==> config.mk <==
export PLATFORM = ihp-sg13g2
export DESIGN_NAME = uart_tx_cfg
export DESIGN_NICKNAME = d
export VERILOG_FILES = /design/src/rtl/uart_pkg.sv /design/src/rtl/uart_tx_fifo.sv /design/src/rtl/uart_tx_cfg.sv
export SDC_FILE = /design/constraint.sdc
export NUM_CORES = 1
export LEC_CHECK = 0
export ABC_AREA = 0
export BUFFER_PORTS_ARGS = -buffer_cell sg13g2_buf_2
export CORE_MARGIN = 20
export CORE_UTILIZATION = 50
export DETAILED_ROUTE_END_ITERATION = 7
export PLACE_DENSITY_LB_ADDON = 0.1
export SYNTH_ARGS = -nofsm -noshare
export SYNTH_HDL_FRONTEND = slang
export SYNTH_SLANG_ARGS = --single-unit
export TNS_END_PERCENT = 30
==> constraint.sdc <==
create_clock -name i_clock -period 1.7 [get_ports i_clock]
set_input_delay 0.17 -clock i_clock [delete_from_list [all_inputs] [get_ports i_clock]]
set_output_delay 0.17 -clock i_clock [all_outputs]
set_load 0.01 [all_outputs]
==> src/rtl/uart_pkg.sv <==
// Shared encodings for the configurable UART transmitter: parity modes,
// transmitter FSM states and the parity helper.
package uart_pkg;

  localparam int PARITY_NONE   = 0;
  localparam int PARITY_ODD    = 1;
  localparam int PARITY_EVEN   = 2;
  localparam int MAX_DATA_BITS = 9;

  typedef enum logic [2:0] {
    ST_IDLE,
    ST_START,
    ST_DATA,
    ST_PARITY,
    ST_STOP
  } tx_state_e;

  // Even parity is the XOR of the active data bits; odd parity inverts it.
  function automatic logic calcParity(input logic [MAX_DATA_BITS-1:0] data,
                                      input int nBits,
                                      input int mode);
    logic x;
    x = 1'b0;
    for (int i = 0; i < MAX_DATA_BITS; i++) begin
      if (i < nBits) x = x ^ data[i];
    end
    return (mode == PARITY_ODD) ? ~x : x;
  endfunction

endpackage

==> src/rtl/uart_tx_fifo.sv <==
// Synchronous transmit queue with occupancy count and full/empty flags.
// Pushes when full and pops when empty are ignored.
module uart_tx_fifo
  import uart_pkg::*;
#(
  parameter int WIDTH = 8,
  parameter int DEPTH = 4
) (
  input  logic                     clock_i,
  input  logic                     resetN_i,
  input  logic                     push_i,
  input  logic                     pop_i,
  input  logic [WIDTH-1:0]         data_i,
  output logic [WIDTH-1:0]         data_o,
  output logic                     full_o,
  output logic                     empty_o,
  output logic [$clog2(DEPTH):0]   count_o
);

  localparam int PW = $clog2(DEPTH);
  localparam logic [PW:0] FULL_COUNT = (PW+1)'(DEPTH);

  logic [WIDTH-1:0] mem_q [DEPTH];
  logic [PW-1:0]    wrPtr_q, wrPtr_d;
  logic [PW-1:0]    rdPtr_q, rdPtr_d;
  logic [PW:0]      count_q, count_d;
  logic             doPush, doPop;

  assign full_o  = (count_q == FULL_COUNT);
  assign empty_o = (count_q == '0);
  assign count_o = count_q;
  assign data_o  = mem_q[rdPtr_q];

  // Power-of-two depth lets the pointers wrap by plain overflow.
  always_comb begin
    doPush  = push_i && !full_o;
    doPop   = pop_i && !empty_o;
    wrPtr_d = doPush ? wrPtr_q + PW'(1) : wrPtr_q;
    rdPtr_d = doPop ? rdPtr_q + PW'(1) : rdPtr_q;
    count_d = count_q;
    case ({doPush, doPop})
      2'b10:   count_d = count_q + (PW+1)'(1);
      2'b01:   count_d = count_q - (PW+1)'(1);
      default: count_d = count_q;
    endcase
  end

  always_ff @(posedge clock_i) begin
    if (!resetN_i) begin
      wrPtr_q <= '0;
      rdPtr_q <= '0;
      count_q <= '0;
    end else begin
      wrPtr_q <= wrPtr_d;
      rdPtr_q <= rdPtr_d;
      count_q <= count_d;
    end
  end

  always_ff @(posedge clock_i) begin
    if (resetN_i && doPush) mem_q[wrPtr_q] <= data_i;
  end

endmodule

==> src/rtl/uart_tx_cfg.sv <==
// Configurable UART transmitter: queued words are framed as start, data
// (LSB first), optional parity and stop bits, each held CLKS_PER_BIT clocks.
module uart_tx_cfg
  import uart_pkg::*;
#(
  parameter int CLKS_PER_BIT = 4,
  parameter int DATA_BITS    = 8,
  parameter int PARITY       = 0,
  parameter int STOP_BITS    = 1,
  parameter int FIFO_DEPTH   = 4
) (
  input  logic                          i_clock,
  input  logic                          i_resetN,
  input  logic                          i_txBegin,
  input  logic [DATA_BITS-1:0]          i_txData,
  output logic                          o_txReady,
  output logic                          o_txBusy,
  output logic                          o_txSerial,
  output logic                          o_txDone,
  output logic                          o_overflow,
  output logic [$clog2(FIFO_DEPTH):0]   o_fifoCount
);

  localparam int          CW        = $clog2(FIFO_DEPTH) + 1;
  localparam logic [15:0] LAST_CLK  = 16'(CLKS_PER_BIT - 1);
  localparam logic [3:0]  LAST_DATA = 4'(DATA_BITS - 1);
  localparam logic [3:0]  LAST_STOP = 4'(STOP_BITS - 1);

  tx_state_e            state_q, state_d;
  logic [15:0]          baudCnt_q, baudCnt_d;
  logic [3:0]           bitCnt_q, bitCnt_d;
  logic [DATA_BITS-1:0] shift_q, shift_d;
  logic                 parity_q, parity_d;
  logic                 serial_q, serial_d;
  logic                 done_q, done_d;
  logic                 overflow_q;
  logic                 loadWord, bitTick;
  logic                 fifoFull, fifoEmpty;
  logic [DATA_BITS-1:0] fifoData;
  logic [CW-1:0]        fifoCount;

  uart_tx_fifo #(
    .WIDTH(DATA_BITS),
    .DEPTH(FIFO_DEPTH)
  ) u_fifo (
    .clock_i (i_clock),
    .resetN_i(i_resetN),
    .push_i  (i_txBegin),
    .pop_i   (loadWord),
    .data_i  (i_txData),
    .data_o  (fifoData),
    .full_o  (fifoFull),
    .empty_o (fifoEmpty),
    .count_o (fifoCount)
  );

  assign bitTick = (baudCnt_q == LAST_CLK);

  always_comb begin
    state_d   = state_q;
    baudCnt_d = bitTick ? '0 : baudCnt_q + 16'd1;
    bitCnt_d  = bitCnt_q;
    shift_d   = shift_q;
    parity_d  = parity_q;
    done_d    = 1'b0;
    loadWord  = 1'b0;

    case (state_q)
      ST_IDLE: begin
        baudCnt_d = '0;
        bitCnt_d  = '0;
        loadWord  = !fifoEmpty;
      end
      ST_START: begin
        if (bitTick) state_d = ST_DATA;
      end
      ST_DATA: begin
        if (bitTick) begin
          shift_d = shift_q >> 1;
          if (bitCnt_q == LAST_DATA) begin
            bitCnt_d = '0;
            state_d  = (PARITY != PARITY_NONE) ? ST_PARITY : ST_STOP;
          end else begin
            bitCnt_d = bitCnt_q + 4'd1;
          end
        end
      end
      ST_PARITY: begin
        if (bitTick) state_d = ST_STOP;
      end
      ST_STOP: begin
        if (bitTick) begin
          if (bitCnt_q == LAST_STOP) begin
            done_d   = 1'b1;
            bitCnt_d = '0;
            state_d  = ST_IDLE;
            loadWord = !fifoEmpty;
          end else begin
            bitCnt_d = bitCnt_q + 4'd1;
          end
        end
      end
      default: state_d = ST_IDLE;
    endcase

    // A pop starts the next frame on the same edge, so frames run back to back.
    if (loadWord) begin
      state_d  = ST_START;
      shift_d  = fifoData;
      parity_d = calcParity(MAX_DATA_BITS'(fifoData), DATA_BITS, PARITY);
    end

    case (state_d)
      ST_START:  serial_d = 1'b0;
      ST_DATA:   serial_d = shift_d[0];
      ST_PARITY: serial_d = parity_d;
      default:   serial_d = 1'b1;
    endcase
  end

  always_ff @(posedge i_clock) begin
    if (!i_resetN) begin
      state_q    <= ST_IDLE;
      baudCnt_q  <= '0;
      bitCnt_q   <= '0;
      shift_q    <= '0;
      parity_q   <= 1'b0;
      serial_q   <= 1'b1;
      done_q     <= 1'b0;
      overflow_q <= 1'b0;
    end else begin
      state_q    <= state_d;
      baudCnt_q  <= baudCnt_d;
      bitCnt_q   <= bitCnt_d;
      shift_q    <= shift_d;
      parity_q   <= parity_d;
      serial_q   <= serial_d;
      done_q     <= done_d;
      overflow_q <= i_txBegin && fifoFull;
    end
  end

  assign o_txReady   = !fifoFull;
  assign o_txBusy    = (state_q != ST_IDLE) || !fifoEmpty;
  assign o_txSerial  = serial_q;
  assign o_txDone    = done_q;
  assign o_overflow  = overflow_q;
  assign o_fifoCount = fifoCount;

endmodule

==> ihp-sg13g2_excerpts/config.mk <==
# Excerpt of ihp-sg13g2/config.mk
# The design's config.mk overrides what is set with ?=.
export DONT_USE_CELLS += \
sg13g2_lgcp_1 \
sg13g2_sighold \
sg13g2_slgcp_1 \
sg13g2_dfrbp_2
export IO_PLACER_V ?= Metal2
export IO_PLACER_H ?= Metal3
export CORE_MARGIN ?= 17.5
export PLACE_DENSITY ?= 0.65
export MIN_ROUTING_LAYER    ?= Metal2
export MAX_ROUTING_LAYER    ?= Metal5
==> ihp-sg13g2_excerpts/tech.lef <==
# Excerpt of ihp-sg13g2/lef/sg13g2_tech.lef
LAYER Metal1
  TYPE ROUTING ;
  DIRECTION HORIZONTAL ;
  PITCH 0.42 ;
  WIDTH 0.16 ;
END Metal1
LAYER Metal2
  TYPE ROUTING ;
  DIRECTION VERTICAL ;
  PITCH 0.48 ;
  WIDTH 0.20 ;
END Metal2
LAYER Metal3
  TYPE ROUTING ;
  DIRECTION HORIZONTAL ;
  PITCH 0.42 ;
  WIDTH 0.20 ;
END Metal3
LAYER Metal4
  TYPE ROUTING ;
  DIRECTION VERTICAL ;
  PITCH 0.48 ;
  WIDTH 0.20 ;
END Metal4
LAYER Metal5
  TYPE ROUTING ;
  DIRECTION HORIZONTAL ;
  PITCH 0.42 ;
  WIDTH 0.20 ;
END Metal5
# Excerpt of ihp-sg13g2/lef/sg13g2_stdcell.lef
SITE CoreSite
  CLASS CORE ;
  SIZE 0.48 BY 3.78 ;
END CoreSite
==> ihp-sg13g2_excerpts/setRC.tcl <==
# Excerpt of ihp-sg13g2/setRC.tcl
# kohm/um and pF/um, for estimates until the routed wires are extracted.
set_layer_rc -layer Metal2 -resistance 2.53519E-03 -capacitance 1.69121E-04
set_layer_rc -layer Metal3 -resistance 1.54329E-03 -capacitance 1.82832E-04
set_layer_rc -layer Metal4 -resistance 6.31424E-04 -capacitance 1.66454E-04
set_layer_rc -layer Metal5 -resistance 6.84051E-04 -capacitance 8.57431E-05
set_wire_rc -signal -resistance 2.07259E-03 -capacitance 1.73072E-04
set_wire_rc -clock -resistance 2.48603E-03 -capacitance 1.44812E-04
==> ihp-sg13g2_excerpts/cells.lib <==
/* Excerpt of the cell library that the flow read, with its values unchanged. It holds, for a
   selection of cell families, the type with the most total area after synthesis of run 1. It also
   covers part of the worst setup path after layout of run 1. Some of that path's arcs have their
   delay table, with only the index points near the path's slews and loads. Of an arc's conditions,
   only those that set its delay on the path are kept. Everything else is left out. */
/* ihp-sg13g2/lib/sg13g2_stdcell_typ_1p20V_25C.lib */
library (sg13g2_stdcell_typ_1p20V_25C) {
  delay_model : table_lookup;
  capacitive_load_unit (1,pf);
  leakage_power_unit : "1pW";
  time_unit : "1ns";
  voltage_unit : "1V";
  nom_temperature : 25;
  nom_voltage : 1.2;
  operating_conditions (sg13g2_stdcell_typ_1p20V_25C) {
    process : 1;
    temperature : 25;
    voltage : 1.2;
  }
  lu_table_template (TIMING_DELAY_7x7ds1) {
    variable_1 : input_net_transition;
    variable_2 : total_output_net_capacitance;
  }
  cell (sg13g2_a21oi_1) {
    area : 9.072;
    cell_leakage_power : 114.477;
    pin (Y) {
      direction : "output";
      function : "!((A1*A2)+B1)";
      timing () {
        related_pin : "B1";
        timing_sense : negative_unate;
        timing_type : combinational;
        when : "(A1 * !A2)";
        cell_rise (TIMING_DELAY_7x7ds1) {
          index_1 ("0.0186, 0.0966, 0.174");
          index_2 ("0.001, 0.0234");
          values ( \
            "0.0442518, 0.177882", \
            "0.0714742, 0.213119", \
            "0.0880628, 0.246723" \
          );
        }
      }
    }
    pin (A1) {
      direction : "input";
      capacitance : 0.00301392;
    }
    pin (A2) {
      direction : "input";
      capacitance : 0.00304949;
    }
    pin (B1) {
      direction : "input";
      capacitance : 0.00287829;
    }
  }
  cell (sg13g2_buf_2) {
    area : 9.072;
    pin (X) {
      direction : "output";
      function : "A";
      timing () {
        related_pin : "A";
        timing_sense : positive_unate;
        timing_type : combinational;
        cell_rise (TIMING_DELAY_7x7ds1) {
          index_1 ("0.0186, 0.0966, 0.174");
          index_2 ("0.001, 0.0468");
          values ( \
            "0.0560683, 0.126202", \
            "0.0935084, 0.164723", \
            "0.117733, 0.190429" \
          );
        }
      }
    }
    pin (A) {
      direction : "input";
      capacitance : 0.00261926;
    }
  }
  cell (sg13g2_dfrbpq_1) {
    area : 48.9888;
    cell_leakage_power : 510.516;
    pin (Q) {
      direction : "output";
      function : "IQ";
      timing () {
        related_pin : "CLK";
        timing_sense : non_unate;
        timing_type : rising_edge;
        cell_fall (TIMING_DELAY_7x7ds1) {
          index_1 ("0.0186, 0.0966, 0.174");
          index_2 ("0.001, 0.0234");
          values ( \
            "0.154285, 0.209118", \
            "0.191894, 0.246853", \
            "0.217177, 0.272107" \
          );
        }
      }
    }
    pin (CLK) {
      direction : "input";
      capacitance : 0.00276968;
    }
    pin (D) {
      direction : "input";
      capacitance : 0.00141962;
    }
    pin (RESET_B) {
      direction : "input";
      capacitance : 0.00508666;
    }
    ff (IQ,IQN) {
      clear : "RESET_B'";
      clocked_on : "CLK";
      next_state : "D";
    }
  }
  cell (sg13g2_mux2_1) {
    area : 18.144;
    cell_leakage_power : 246.339;
    pin (X) {
      direction : "output";
      function : "(!S*A0)+(S*A1)";
    }
    pin (A0) {
      direction : "input";
      capacitance : 0.00278055;
    }
    pin (A1) {
      direction : "input";
      capacitance : 0.00288461;
    }
    pin (S) {
      direction : "input";
      capacitance : 0.00505031;
    }
  }
  cell (sg13g2_nor2_1) {
    area : 7.2576;
    cell_leakage_power : 82.9235;
    pin (Y) {
      direction : "output";
      function : "!(A+B)";
    }
    pin (A) {
      direction : "input";
      capacitance : 0.00304068;
    }
    pin (B) {
      direction : "input";
      capacitance : 0.00291906;
    }
  }
  cell (sg13g2_nor3_1) {
    area : 9.072;
    pin (Y) {
      direction : "output";
      function : "!(A+B+C)";
      timing () {
        related_pin : "B";
        timing_sense : negative_unate;
        timing_type : combinational;
        cell_fall (TIMING_DELAY_7x7ds1) {
          index_1 ("0.0186, 0.0966");
          index_2 ("0.001, 0.0234");
          values ( \
            "0.0273602, 0.0768107", \
            "0.0555303, 0.123415" \
          );
        }
      }
    }
    pin (A) {
      direction : "input";
      capacitance : 0.00301098;
    }
    pin (B) {
      direction : "input";
      capacitance : 0.00302226;
    }
    pin (C) {
      direction : "input";
      capacitance : 0.00289876;
    }
  }
  cell (sg13g2_or4_1) {
    area : 14.5152;
    pin (X) {
      direction : "output";
      function : "(A+B+C+D)";
      timing () {
        related_pin : "B";
        timing_sense : positive_unate;
        timing_type : combinational;
        cell_fall (TIMING_DELAY_7x7ds1) {
          index_1 ("0.0186, 0.0966");
          index_2 ("0.001, 0.0234");
          values ( \
            "0.181325, 0.268258", \
            "0.207851, 0.294941" \
          );
        }
      }
    }
    pin (A) {
      direction : "input";
      capacitance : 0.00258785;
    }
    pin (B) {
      direction : "input";
      capacitance : 0.00249715;
    }
    pin (C) {
      direction : "input";
      capacitance : 0.00246439;
    }
    pin (D) {
      direction : "input";
      capacitance : 0.00238229;
    }
  }
  cell (sg13g2_xnor2_1) {
    area : 14.5152;
    cell_leakage_power : 194.767;
    pin (Y) {
      direction : "output";
      function : "!(A^B)";
    }
    pin (A) {
      direction : "input";
      capacitance : 0.00562179;
    }
    pin (B) {
      direction : "input";
      capacitance : 0.00508831;
    }
  }
}
-- Use of the excerpt's cells after synthesis of run 1
- instances and area (library cell ; count ; area (µm²)):
    dfrbpq_1 ; 76 ; 3723.1
    mux2_1 ; 33 ; 598.8
    nor2_1 ; 38 ; 275.8
    xnor2_1 ; 19 ; 275.8
    a21oi_1 ; 17 ; 154.2
    nor3_1 ; 5 ; 45.4
    or4_1 ; 2 ; 29.0
    buf_2 ; 2 ; 18.1
    types not in the excerpt (25) ; 135 ; 1567.4
    total ; 327 ; 6687.6

-- Worst setup path after layout of run 1, arc by arc
Loads are pin plus wire capacitance. Wire resistance can move a delay away from a plain table lookup.
- path type: register to register
- clock arrival at the launching flip-flop: 0.3279 ns
- arc by arc (library cell ; arc ; edge in and out ; input wire delay (ns) ; input transition (ns) ; load capacitance (pF) ; cell delay (ns) ; arrival at the output (ns)):
    dfrbpq_1 ; CLK->Q ; rise->fall ; 0.0000 ; 0.0329 ; 0.0174 ; 0.2012 ; 0.5290
    or4_1 ; B->X ; fall->fall ; 0.0002 ; 0.0612 ; 0.0067 ; 0.2180 ; 0.7472
    nor4_2 ; C->Y ; fall->rise ; 0.0001 ; 0.0520 ; 0.0097 ; 0.1542 ; 0.9015
    nand4_1 ; D->Y ; rise->fall ; 0.0001 ; 0.1448 ; 0.0120 ; 0.2102 ; 1.1118
    a221oi_1 ; B1->Y ; fall->rise ; 0.0002 ; 0.1885 ; 0.0081 ; 0.2112 ; 1.3232
    buf_2 ; A->X ; rise->rise ; 0.0001 ; 0.1662 ; 0.0340 ; 0.1673 ; 1.4905
    buf_2 ; A->X ; rise->rise ; 0.0006 ; 0.0812 ; 0.0326 ; 0.1348 ; 1.6258
    nor3_1 ; B->Y ; rise->fall ; 0.0004 ; 0.0763 ; 0.0036 ; 0.0556 ; 1.6818
    a21oi_1 ; B1->Y ; fall->rise ; 0.0000 ; 0.0415 ; 0.0043 ; 0.0721 ; 1.7540
    nor2_1 ; B->Y ; rise->fall ; 0.0000 ; 0.0648 ; 0.0032 ; 0.0412 ; 1.7952
- arrival time: 1.7952 ns
- data required time: 1.9092 ns
- setup slack: 0.1140 ns

==> impl_metrics.toml, run 1 <==
[drt]
viasPerCell = 5.55
first_pass_iters = 4
wl_um = 9270
wl_metal2_um = 5400
num_vias = 2466
postRouteAntennaNets = 0
route.metal4.wl_um = 94
post_drt_wl_per_cell_um = 20.9
drtIter0Drc = 148
routed.top_layer = "Metal4"
routed-wl-metal3_um = 3770
drc_errors = 0

[placed_design]
io_buffer_count = 18
routabilityCongestion = 0.472
dp_hpwl_um = 6980
place_area_sq_mm = 0.00739

[synth]
synth.area.top_cells = "dfrbpq_1, mux2_1, mux4_1"
synth_warnings = 1
synth.area.mux_share_pct = 13.5
syn_area_sq_mm = 0.00669
yosys.area.top_type = "dfrbpq_1"
synth_comb_area_leader = "simple AND/OR/NAND/NOR gates"
synth.top_cell.area_share_pct = 55.7
synth_cells = 327
avgSynthCellArea_sq_um = 20.5
yosysSeqAreaShare_pct = 55.7
synthSimpleGateAreaFrac_pct = 15.2
synthXorXnorAreaFrac_pct = 6.29
yosysUniqueCellTypes = 33
synth_compound_gate_area_share_pct = 6.29
synth-seq-cells = 76
ys.flop_type = "dfrbpq_1"

[clock_network]
clk_latency_ns = 0.33
cts_buffers = 17
cts_tree = "built"
cts-resized-gates = 0
clkTransAtPathRegs_ns = 0.03
cts_sinks = 76
root_buffer = "buf_4"
htree_levels = 4
clk_path_buf_depth = 2

[power]
netSwitchingPower_uw = 1240
intPower_uw = 4540
pwr-share-seq_pct = 57.8
pwr-share-comb_pct = 22.1
switching_share_pct = 21.4
powerDensity_mw_per_mm2 = 739
power_frac_clock_pct = 20.1
leakagePower_uw = 0.336
ir_drop_mv = 9.39

[worst_setup_path]
r2r_slack_ns = 0.11
reg2reg_from = "baudCnt_q[12]$_SDFF_PP0_"
timing.rr.end = "shift_q[7]$_SDFFE_PN0P_"
cp.required_ns = 1.91
worstSetupEndpointType = "flip-flop"
crit_type = "flip-flop to flip-flop"
cp_max_fo = 8
ff2ff_path_depth = 9
worstPathArrival_ns = 1.80
cp-start-kind = "flip-flop"

[hold_path]
hold_end = "o_overflow$_SDFF_PN0_"
hp-start = "i_txBegin"
holdPathStages = 3
hold_class = "primary input to flip-flop"

[global_routing]
grt_max_degree = 17
grtUsageTotal_pct = 5.55
grt_pass1_wl_um = 15300
antenna_found_initial = 0
grt_pass1_vias = 2625
overflow = 0

[layout]
diodes = 0
area_growth_pct = 17.0
mostFrequentLayoutCells = "dfrbpq_1, tiehi, nor2_1"
drive_gt1_share_pct = 9.68
final_nets = 453
final_cell_area_sq_mm = 0.00783

[die]
n_tap_cell = 0
chipHeight_um = 156
fp-row-count = 29
initial_core_util_pct = 53.0
die_w_um = 156
core-area_sq_mm = 0.0126
io_pins = 19
die_area_sq_mm = 0.0242

[run_status]
violations = "max-fanout violations"
status = "finished with violations"

[sta]
period_minus_slack_ns = 1.59
tightest_slew_ns = 0.567
drv_fanout = 1
skew_ns = 0.00312
slew_headroom_pct = 77.4
setup_viol_count_final = 0
period_share_pct = 93.3
timing.fmax_ghz = 0.631
slew_viol_final = 0
finalHoldViolCount = 0
hold_slack_ns = 0.0352

[run]
max_cap_viol_count = 0
-- layer usage --
metal   vias up  global-route usage, %
Metal1     1363                      -
Metal2     1078                   14.8
Metal3       25                   8.17
Metal4        0                      0
Metal5        -                      0
-- power groups by stage --
stage	Sequential, uW	Combinational, uW	Clock (uW)
global route	3380	1420	1270
detailed placement	3380	1290	0
finish	3340	1280	1160
global placement	3360	1260	0
floorplan	3300	1080	0
CTS	3350	1300	1190
-- how the worst max path moves through the flow --
stage | from | end | cells past startpoint
floorplan | baudCnt_q[12]$_SDFF_PP0_ | u_fifo.count_o[1]$_SDFFE_PN0P_ | 8
global placement | baudCnt_q[12]$_SDFF_PP0_ | shift_q[7]$_SDFFE_PN0P_ | 9
detailed placement | baudCnt_q[12]$_SDFF_PP0_ | shift_q[7]$_SDFFE_PN0P_ | 9
CTS | baudCnt_q[12]$_SDFF_PP0_ | shift_q[7]$_SDFFE_PN0P_ | 9
global route | baudCnt_q[5]$_SDFF_PP0_ | shift_q[6]$_SDFFE_PN0P_ | 8
finish | baudCnt_q[12]$_SDFF_PP0_ | shift_q[7]$_SDFFE_PN0P_ | 9
-- cell families after synthesis --
kind of cell              count (synthesis)
xor gates and xnor gates                 29
and+or+nand+nor                         113
muxes                                    41
buffers and inverters                    25
AOI/OAI and AO/OA                        42
DFF                                      76
other                                     1
-- what timing repair did --
action	CTS	global route
endpoints found under the hold margin	1	0
setup buffers	0	1
hold buffers	1	0
setup endpoints to repair	0	9
-- area by class of cell --
| type | instances | area (sq um) |
|---|---|---|
| Fill cell | 648 | 4800 |
| Tie cell | 76 | 552 |
| Multi-Input combinational cell | 225 | 2760 |
| Inverter | 8 | 43.5 |
| Clock inverter | 4 | 21.8 |
| Sequential cell | 76 | 3720 |
| Clock buffer | 17 | 392 |
| Timing Repair Buffer | 38 | 330 |
-- flip-flops by register name, summed over array words and instances (netlist names), named ones only --
register and count:
o_txDone 1, u_fifo.rdPtr_q 2, baudCnt_q 16, state_q 3, u_fifo.mem_q 32, shift_q 8
parity_q 1, o_txSerial 1, u_fifo.count_o 3, o_overflow 1, bitCnt_q 4, u_fifo.wrPtr_q 2
-- stage by stage --
stage          power [uW]  setup slack, ns  cells  util [%]  setup TNS [ns]
2_1_floorplan        4370            0.293    402         -               0
3_3_place_gp         4620            0.135    421      58.5               0
3_5_place_dp         4660           0.0921    421      58.5               0
4_1_cts              5840           0.0817    443      61.9               0
5_1_grt              6070         -0.00222    444      62.0        -0.00382
6_report             5780            0.114    444      62.0               0
-- synthesized netlist by cell type (2+ instances only) --
cell / number
and4_1: 4
xnor2_1: 19
nor4_1: 3
buf_2: 2
nand3b_1: 5
a21oi_1: 17
mux2_1: 33
mux4_1: 8
nor2_1: 38
or2_1: 2
and2_1: 4
nand4_1: 3
dfrbpq_1: 76
buf_1: 13
a21o_1: 3
and3_1: 3
nor3_1: 5
nor3_2: 2
o21ai_1: 12
nand2_1: 21
or4_1: 2
inv_1: 8
nor2b_1: 4
a221oi_1: 2
xor2_1: 10
a22oi_1: 7
nand3_1: 10
nand2b_1: 6
-- critical path, stage by stage (launching register included) --
cell,delay [ns]
dfrbpq_1,0.20
or4_1,0.22
nor4_2,0.15
nand4_1,0.21
a221oi_1,0.21
buf_2,0.17
buf_2,0.13
nor3_1,0.06
a21oi_1,0.07
nor2_1,0.04
Note: power is estimated with default switching activity, not from simulation.
==> inputs of run 2 (changes only) <==
--- a/config.mk
+++ b/config.mk
@@ -9,6 +9,7 @@
 export BUFFER_PORTS_ARGS = -buffer_cell sg13g2_buf_2
 export CORE_MARGIN = 20
 export CORE_UTILIZATION = 50
+export CTS_BUF_LIST = sg13g2_buf_2 sg13g2_buf_4 sg13g2_buf_8
 export DETAILED_ROUTE_END_ITERATION = 7
 export PLACE_DENSITY_LB_ADDON = 0.1
 export SYNTH_ARGS = -nofsm -noshare
==> constraint.sdc (replaced) <==
create_clock -name i_clock -period 1.3 [get_ports i_clock]
set_input_delay 0.13 -clock i_clock [delete_from_list [all_inputs] [get_ports i_clock]]
set_output_delay 0.13 -clock i_clock [all_outputs]
set_load 0.01 [all_outputs]
==> run 2 against run 1 <==
Effect of this change: the flow finishes with violations (max-fanout violations, negative setup slack); sequential cell count unchanged; final area up 7.0%; largest cell class unchanged; global-route usage increased by 0.23 points; via count is 5.5% higher; hold slack improved by 0.055 ns; sequential power is 31% higher; sequential share of layout area is 3.1 points lower; combinational power grew 50%; critical endpoint is now u_fifo.count_o[1]$_SDFFE_PN0P_; core utilization increased by 4.4 points; non-clock buffer count up 46; clock power rose by 33%; largest power group unchanged.
==> impl_metrics.toml, run 2 (synthesis gave the netlist of run 1 again) <==
[die]
core-area_sq_mm = 0.0126
die_w_um = 156
initial_core_util_pct = 53.0
die_area_sq_mm = 0.0242
io_pins = 19
fp-row-count = 29
n_tap_cell = 0
chipHeight_um = 156

[hold_path]
hold_class = "primary input to flip-flop"

[drt]
post_drt_wl_per_cell_um = 19.7
postRouteAntennaNets = 0
wl_um = 9660
drc_errors = 0
drtIter0Drc = 98
first_pass_iters = 6
viasPerCell = 5.31
num_vias = 2602

[placed_design]
io_buffer_count = 18
routabilityCongestion = 0.472
dp_hpwl_um = 7090

[global_routing]
grt_max_degree = 17
antenna_found_initial = 0
grt_pass1_wl_um = 15800
grtUsageTotal_pct = 5.78
overflow = 0
grt_pass1_vias = 2725

[worst_setup_path]
worstSetupEndpointType = "flip-flop"
timing.rr.end = "u_fifo.count_o[1]$_SDFFE_PN0P_"
cp.required_ns = 1.49
cp-start-kind = "flip-flop"
endpoint = "u_fifo.count_o[1]$_SDFFE_PN0P_"
cp_max_fo = 3
ff2ff_path_depth = 9
r2r_slack_ns = -0.17
worstPathArrival_ns = 1.66
reg2reg_from = "baudCnt_q[5]$_SDFF_PP0_"
crit_type = "flip-flop to flip-flop"
crit_start = "baudCnt_q[5]$_SDFF_PP0_"

[sta]
drv_fanout = 1
period_minus_slack_ns = 1.47
finalHoldViolCount = 0
slew_headroom_pct = 78.2
tightest_slew_ns = 0.545
timing.fmax_ghz = 0.681
period_share_pct = 113
rsz0062_at_grt = "true"
setup_viol_count_final = 19
skew_ns = 0.00241
slew_viol_final = 0
setup_slack_ns = -0.168

[clock_network]
cts_tree = "built"
root_buffer = "buf_4"
cts_sinks = 76
htree_levels = 4
clk_latency_ns = 0.33
clkTransAtPathRegs_ns = 0.03
cts_buffers = 17
clk_path_buf_depth = 2

[layout]
diodes = 0
drive_gt1_share_pct = 15.3
final_common_cell = "tiehi"
top_register = "u_fifo.mem_q"
area_growth_pct = 25.2
reg_top3 = "u_fifo.mem_q (32), baudCnt_q (16), shift_q (8)"
largest_register_ffs = 32
final_core_util_pct = 66.3
mostFrequentLayoutCells = "tiehi, dfrbpq_1, buf_2"
final_nets = 499

[power]
leakagePower_uw = 0.315
finalPower_uw = 7820
powerDensity_mw_per_mm2 = 934
ir_drop_mv = 10.1

[run]
max_cap_viol_count = 0

[run_status]
status = "finished with violations"
violations = "max-fanout violations, negative setup slack"
## run 2: worst min path at each step
stage,start,end,slack [ns],cells past startpoint
2_1_floorplan,i_txBegin,o_overflow$_SDFF_PN0_,0.22,2
3_3_place_gp,shift_q[2]$_SDFFE_PN0P_,shift_q[2]$_SDFFE_PN0P_,0.29,2
3_5_place_dp,shift_q[2]$_SDFFE_PN0P_,shift_q[2]$_SDFFE_PN0P_,0.29,2
4_1_cts,i_txData[2],u_fifo.mem_q[2][2]$_DFFE_PP_,0.003,2
5_1_grt,i_txBegin,u_fifo.count_o[1]$_SDFFE_PN0P_,0.09,3
6_report,i_txBegin,u_fifo.count_o[1]$_SDFFE_PN0P_,0.09,3
## run 2: per-layer routing
layer   wire length [um]  vias up  share of wire (%)  GRT usage [%]
Metal4               110        0                1.1              0
Metal3              3860       28                 40           8.68
Metal5                 0        -                  0              0
Metal2              5680     1112                 59           15.2
Metal1                 -     1462                  -              -
## run 2: where the power goes
part	switching (uW)	internal, uW
sequential	259	4100
combinational	843	1080
clock	605	936
## run 2: repair_timing
item / 4_1_cts / 5_1_grt
pin swaps: 6 / 7
setup buffers: 2 / 0
hold buffers: 7 / 2
hold endpoints to repair: 10 / 6
setup endpoints to repair: 33 / 45
gates resized for setup: 13 / 14
## run 2: cell type report
type | instances | area (sq um)
sequential | 76 | 3730
fill | 610 | 4250
clock inverter | 4 | 21.8
tie | 76 | 552
timing repair buffer | 84 | 835
clock buffer | 17 | 392
inverter | 8 | 45.4
multi-input combinational | 225 | 2800
## run 2: critical path: stages, from the launching register on
cell      delay (ns)
dfrbpq_1        0.18
or4_1           0.21
nor4_2          0.11
nand4_1         0.13
buf_2           0.11
a221oi_1        0.17
buf_2           0.14
and2_1          0.10
a21oi_2         0.05
a221oi_1        0.12
## run 2: metrics by stage
| step | hold WS (ns) | cells | setup slack [ns] | setup TNS, ns | instance area [sq um] |
|---|---|---|---|---|---|
| after CTS | 0.00263 | 489 | -0.158 | -2.26 | 8280 |
| after detailed placement | 0.292 | 459 | -0.145 | -2.60 | 7710 |
| after global routing | 0.0933 | 490 | -0.267 | -5.31 | 8380 |
| after global placement | 0.289 | 459 | -0.108 | -1.39 | 7710 |
| after floorplan | 0.221 | 402 | -0.0620 | -0.113 | 7230 |
| final | 0.0904 | 490 | -0.168 | -2.12 | 8380 |
==> inputs of run 3 (changes only) <==
--- a/config.mk
+++ b/config.mk
@@ -7,11 +7,12 @@
 export LEC_CHECK = 0
 export ABC_AREA = 0
 export BUFFER_PORTS_ARGS = -buffer_cell sg13g2_buf_2
-export CORE_MARGIN = 20
+export CORE_MARGIN = 35
 export CORE_UTILIZATION = 50
 export CTS_BUF_LIST = sg13g2_buf_2 sg13g2_buf_4 sg13g2_buf_8
 export DETAILED_ROUTE_END_ITERATION = 7
 export PLACE_DENSITY_LB_ADDON = 0.1
+export REMOVE_ABC_BUFFERS = 1
 export SYNTH_ARGS = -nofsm -noshare
 export SYNTH_HDL_FRONTEND = slang
 export SYNTH_SLANG_ARGS = --single-unit
==> run 3 against run 2 <==
Effect of this change: the run still ends with max-fanout violations, negative setup slack unresolved; total power increased by 0.59%; hold slack got worse by 0.078 ns; first-iteration DRC count unchanged; combinational power about the same; sequential share of layout area decreased by 0.18 points; sequential cell count unchanged; core utilization increased by 0.30 points; clock-buffer cell count unchanged.
==> impl_metrics.toml, run 3 (synthesis gave the netlist of run 1 again) <==
[worst_setup_path]
r2r_slack_ns = -0.16
cp-start-kind = "flip-flop"
worstPathArrival_ns = 1.68
reg2reg_from = "baudCnt_q[12]$_SDFF_PP0_"
ff2ff_path_depth = 8
cp_max_fo = 5
cp.required_ns = 1.51
endpoint = "parity_q$_SDFF_PN0_"
crit_type = "flip-flop to flip-flop"
crit_start = "baudCnt_q[12]$_SDFF_PP0_"
worstSetupEndpointType = "flip-flop"
timing.rr.end = "parity_q$_SDFF_PN0_"

[layout]
final_common_cell = "tiehi"
drive_gt1_share_pct = 15.2
mostFrequentLayoutCells = "tiehi, dfrbpq_1, buf_1"
area_growth_pct = 25.8
final_nets = 501
stdcell_count = 492
largest_register_ffs = 32
reg_top3 = "u_fifo.mem_q (32), baudCnt_q (16), shift_q (8)"
top_register = "u_fifo.mem_q"
diodes = 0

[run_status]
status = "finished with violations"
violations = "max-fanout violations, negative setup slack"

[global_routing]
grt_pass1_wl_um = 16900
grt_max_degree = 17
antenna_found_initial = 0
grt_pass1_vias = 2744
overflow = 0
grtUsageTotal_pct = 4.27

[sta]
finalHoldViolCount = 0
rsz0062_at_grt = "true"
tightest_slew_ns = 0.546
drv_fanout = 1
hold_slack_ns = 0.0121
period_minus_slack_ns = 1.46
period_share_pct = 113
setup_slack_ns = -0.163
setup_viol_count_final = 23
finalSetupTns_ns = -2.36
timing.fmax_ghz = 0.684
slew_headroom_pct = 78.2
skew_ns = 0.00467
slew_viol_final = 0

[drt]
num_vias = 2652
postRouteAntennaNets = 0
wl_metal2_um = 6110
drc_errors = 0
viasPerCell = 5.39
route.metal4.wl_um = 120
wl_um = 10500
drtIter0Drc = 98
first_pass_iters = 4
post_drt_wl_per_cell_um = 21.3
routed-wl-metal3_um = 4250

[clock_network]
htree_levels = 4
root_buffer = "buf_4"
clk_latency_ns = 0.34
clk_path_buf_depth = 2
cts_buffers = 17
cts_tree = "built"
cts_sinks = 76
clkTransAtPathRegs_ns = 0.03

[run]
max_cap_viol_count = 0

[die]
n_tap_cell = 0
chipHeight_um = 186
die_area_sq_mm = 0.0345
fp-row-count = 29
die_w_um = 186
initial_core_util_pct = 53.0
io_pins = 19
core-area_sq_mm = 0.0126

[power]
ir_drop_mv = 20.3
powerDensity_mw_per_mm2 = 935
leakagePower_uw = 0.310

[placed_design]
dp_cells = 459
routabilityCongestion = 0.474
io_buffer_count = 18
dp_hpwl_um = 7760

[hold_path]
hold_class = "primary input to flip-flop"
[run 3: cell type report]
class	instances	area, sq um
multi-input combinational	225	2820
fill	621	4210
clock inverter	4	21.8
sequential	76	3730
timing repair buffer	86	856
tie	76	552
inverter	8	45.4
clock buffer	17	392
[run 3: repair_timing]
action / 4_1_cts / 5_1_grt
pin swaps: 10 / 7
setup endpoints to repair: 43 / 63
setup buffers: 2 / 2
hold buffers: 6 / 2
gates resized for setup: 11 / 15
endpoints found under the hold margin: 9 / 4
[run 3: metrics by stage]
step | util (%) | power, uW | setup slack [ns] | instance area (sq um)
finish | 66.6 | 7870 | -0.163 | 8410
detailed placement | 61.1 | 6230 | -0.189 | 7720
global route | 66.6 | 8250 | -0.301 | 8410
global placement | 61.1 | 6180 | -0.124 | 7720
CTS | 65.6 | 7830 | -0.150 | 8290
floorplan | - | 5620 | -0.604 | 7080
[run 3: metal layers]
| metal | share of wire, % | track usage [%] |
|---|---|---|
| Metal5 | 0 | 0 |
| Metal4 | 1.1 | 0 |
| Metal3 | 41 | 6.33 |
| Metal2 | 58 | 11.3 |
[run 3: worst min path at each step]
stage                            startpoint                      endpoint  slack [ns]  cells after the start
floorplan                          i_resetN      bitCnt_q[2]$_SDFFE_PN0P_        0.21                      2
global placement    shift_q[2]$_SDFFE_PN0P_       shift_q[2]$_SDFFE_PN0P_        0.29                      2
detailed placement  shift_q[5]$_SDFFE_PN0P_       shift_q[5]$_SDFFE_PN0P_        0.30                      2
CTS                             i_txData[5]  u_fifo.mem_q[1][5]$_DFFE_PP_     0.00007                      2
global route                    i_txData[4]  u_fifo.mem_q[0][4]$_DFFE_PP_       0.004                      2
finish                          i_txData[4]  u_fifo.mem_q[2][4]$_DFFE_PP_        0.01                      2
[run 3: worst max-delay path, cell delays in order, from the launching register on]
cell and delay (ns):
dfrbpq_2 0.18, or4_1 0.21, nor4_2 0.11, nand4_1 0.20
a221oi_1 0.20, buf_2 0.17, buf_2 0.11, o21ai_1 0.07
a21oi_1 0.07
[run 3: report_power, final]
group          switching [uW]  internal [uW]  total [uW]
registers                 260           4100        4360
logic                     862           1090        1950
clock network             615            937        1550
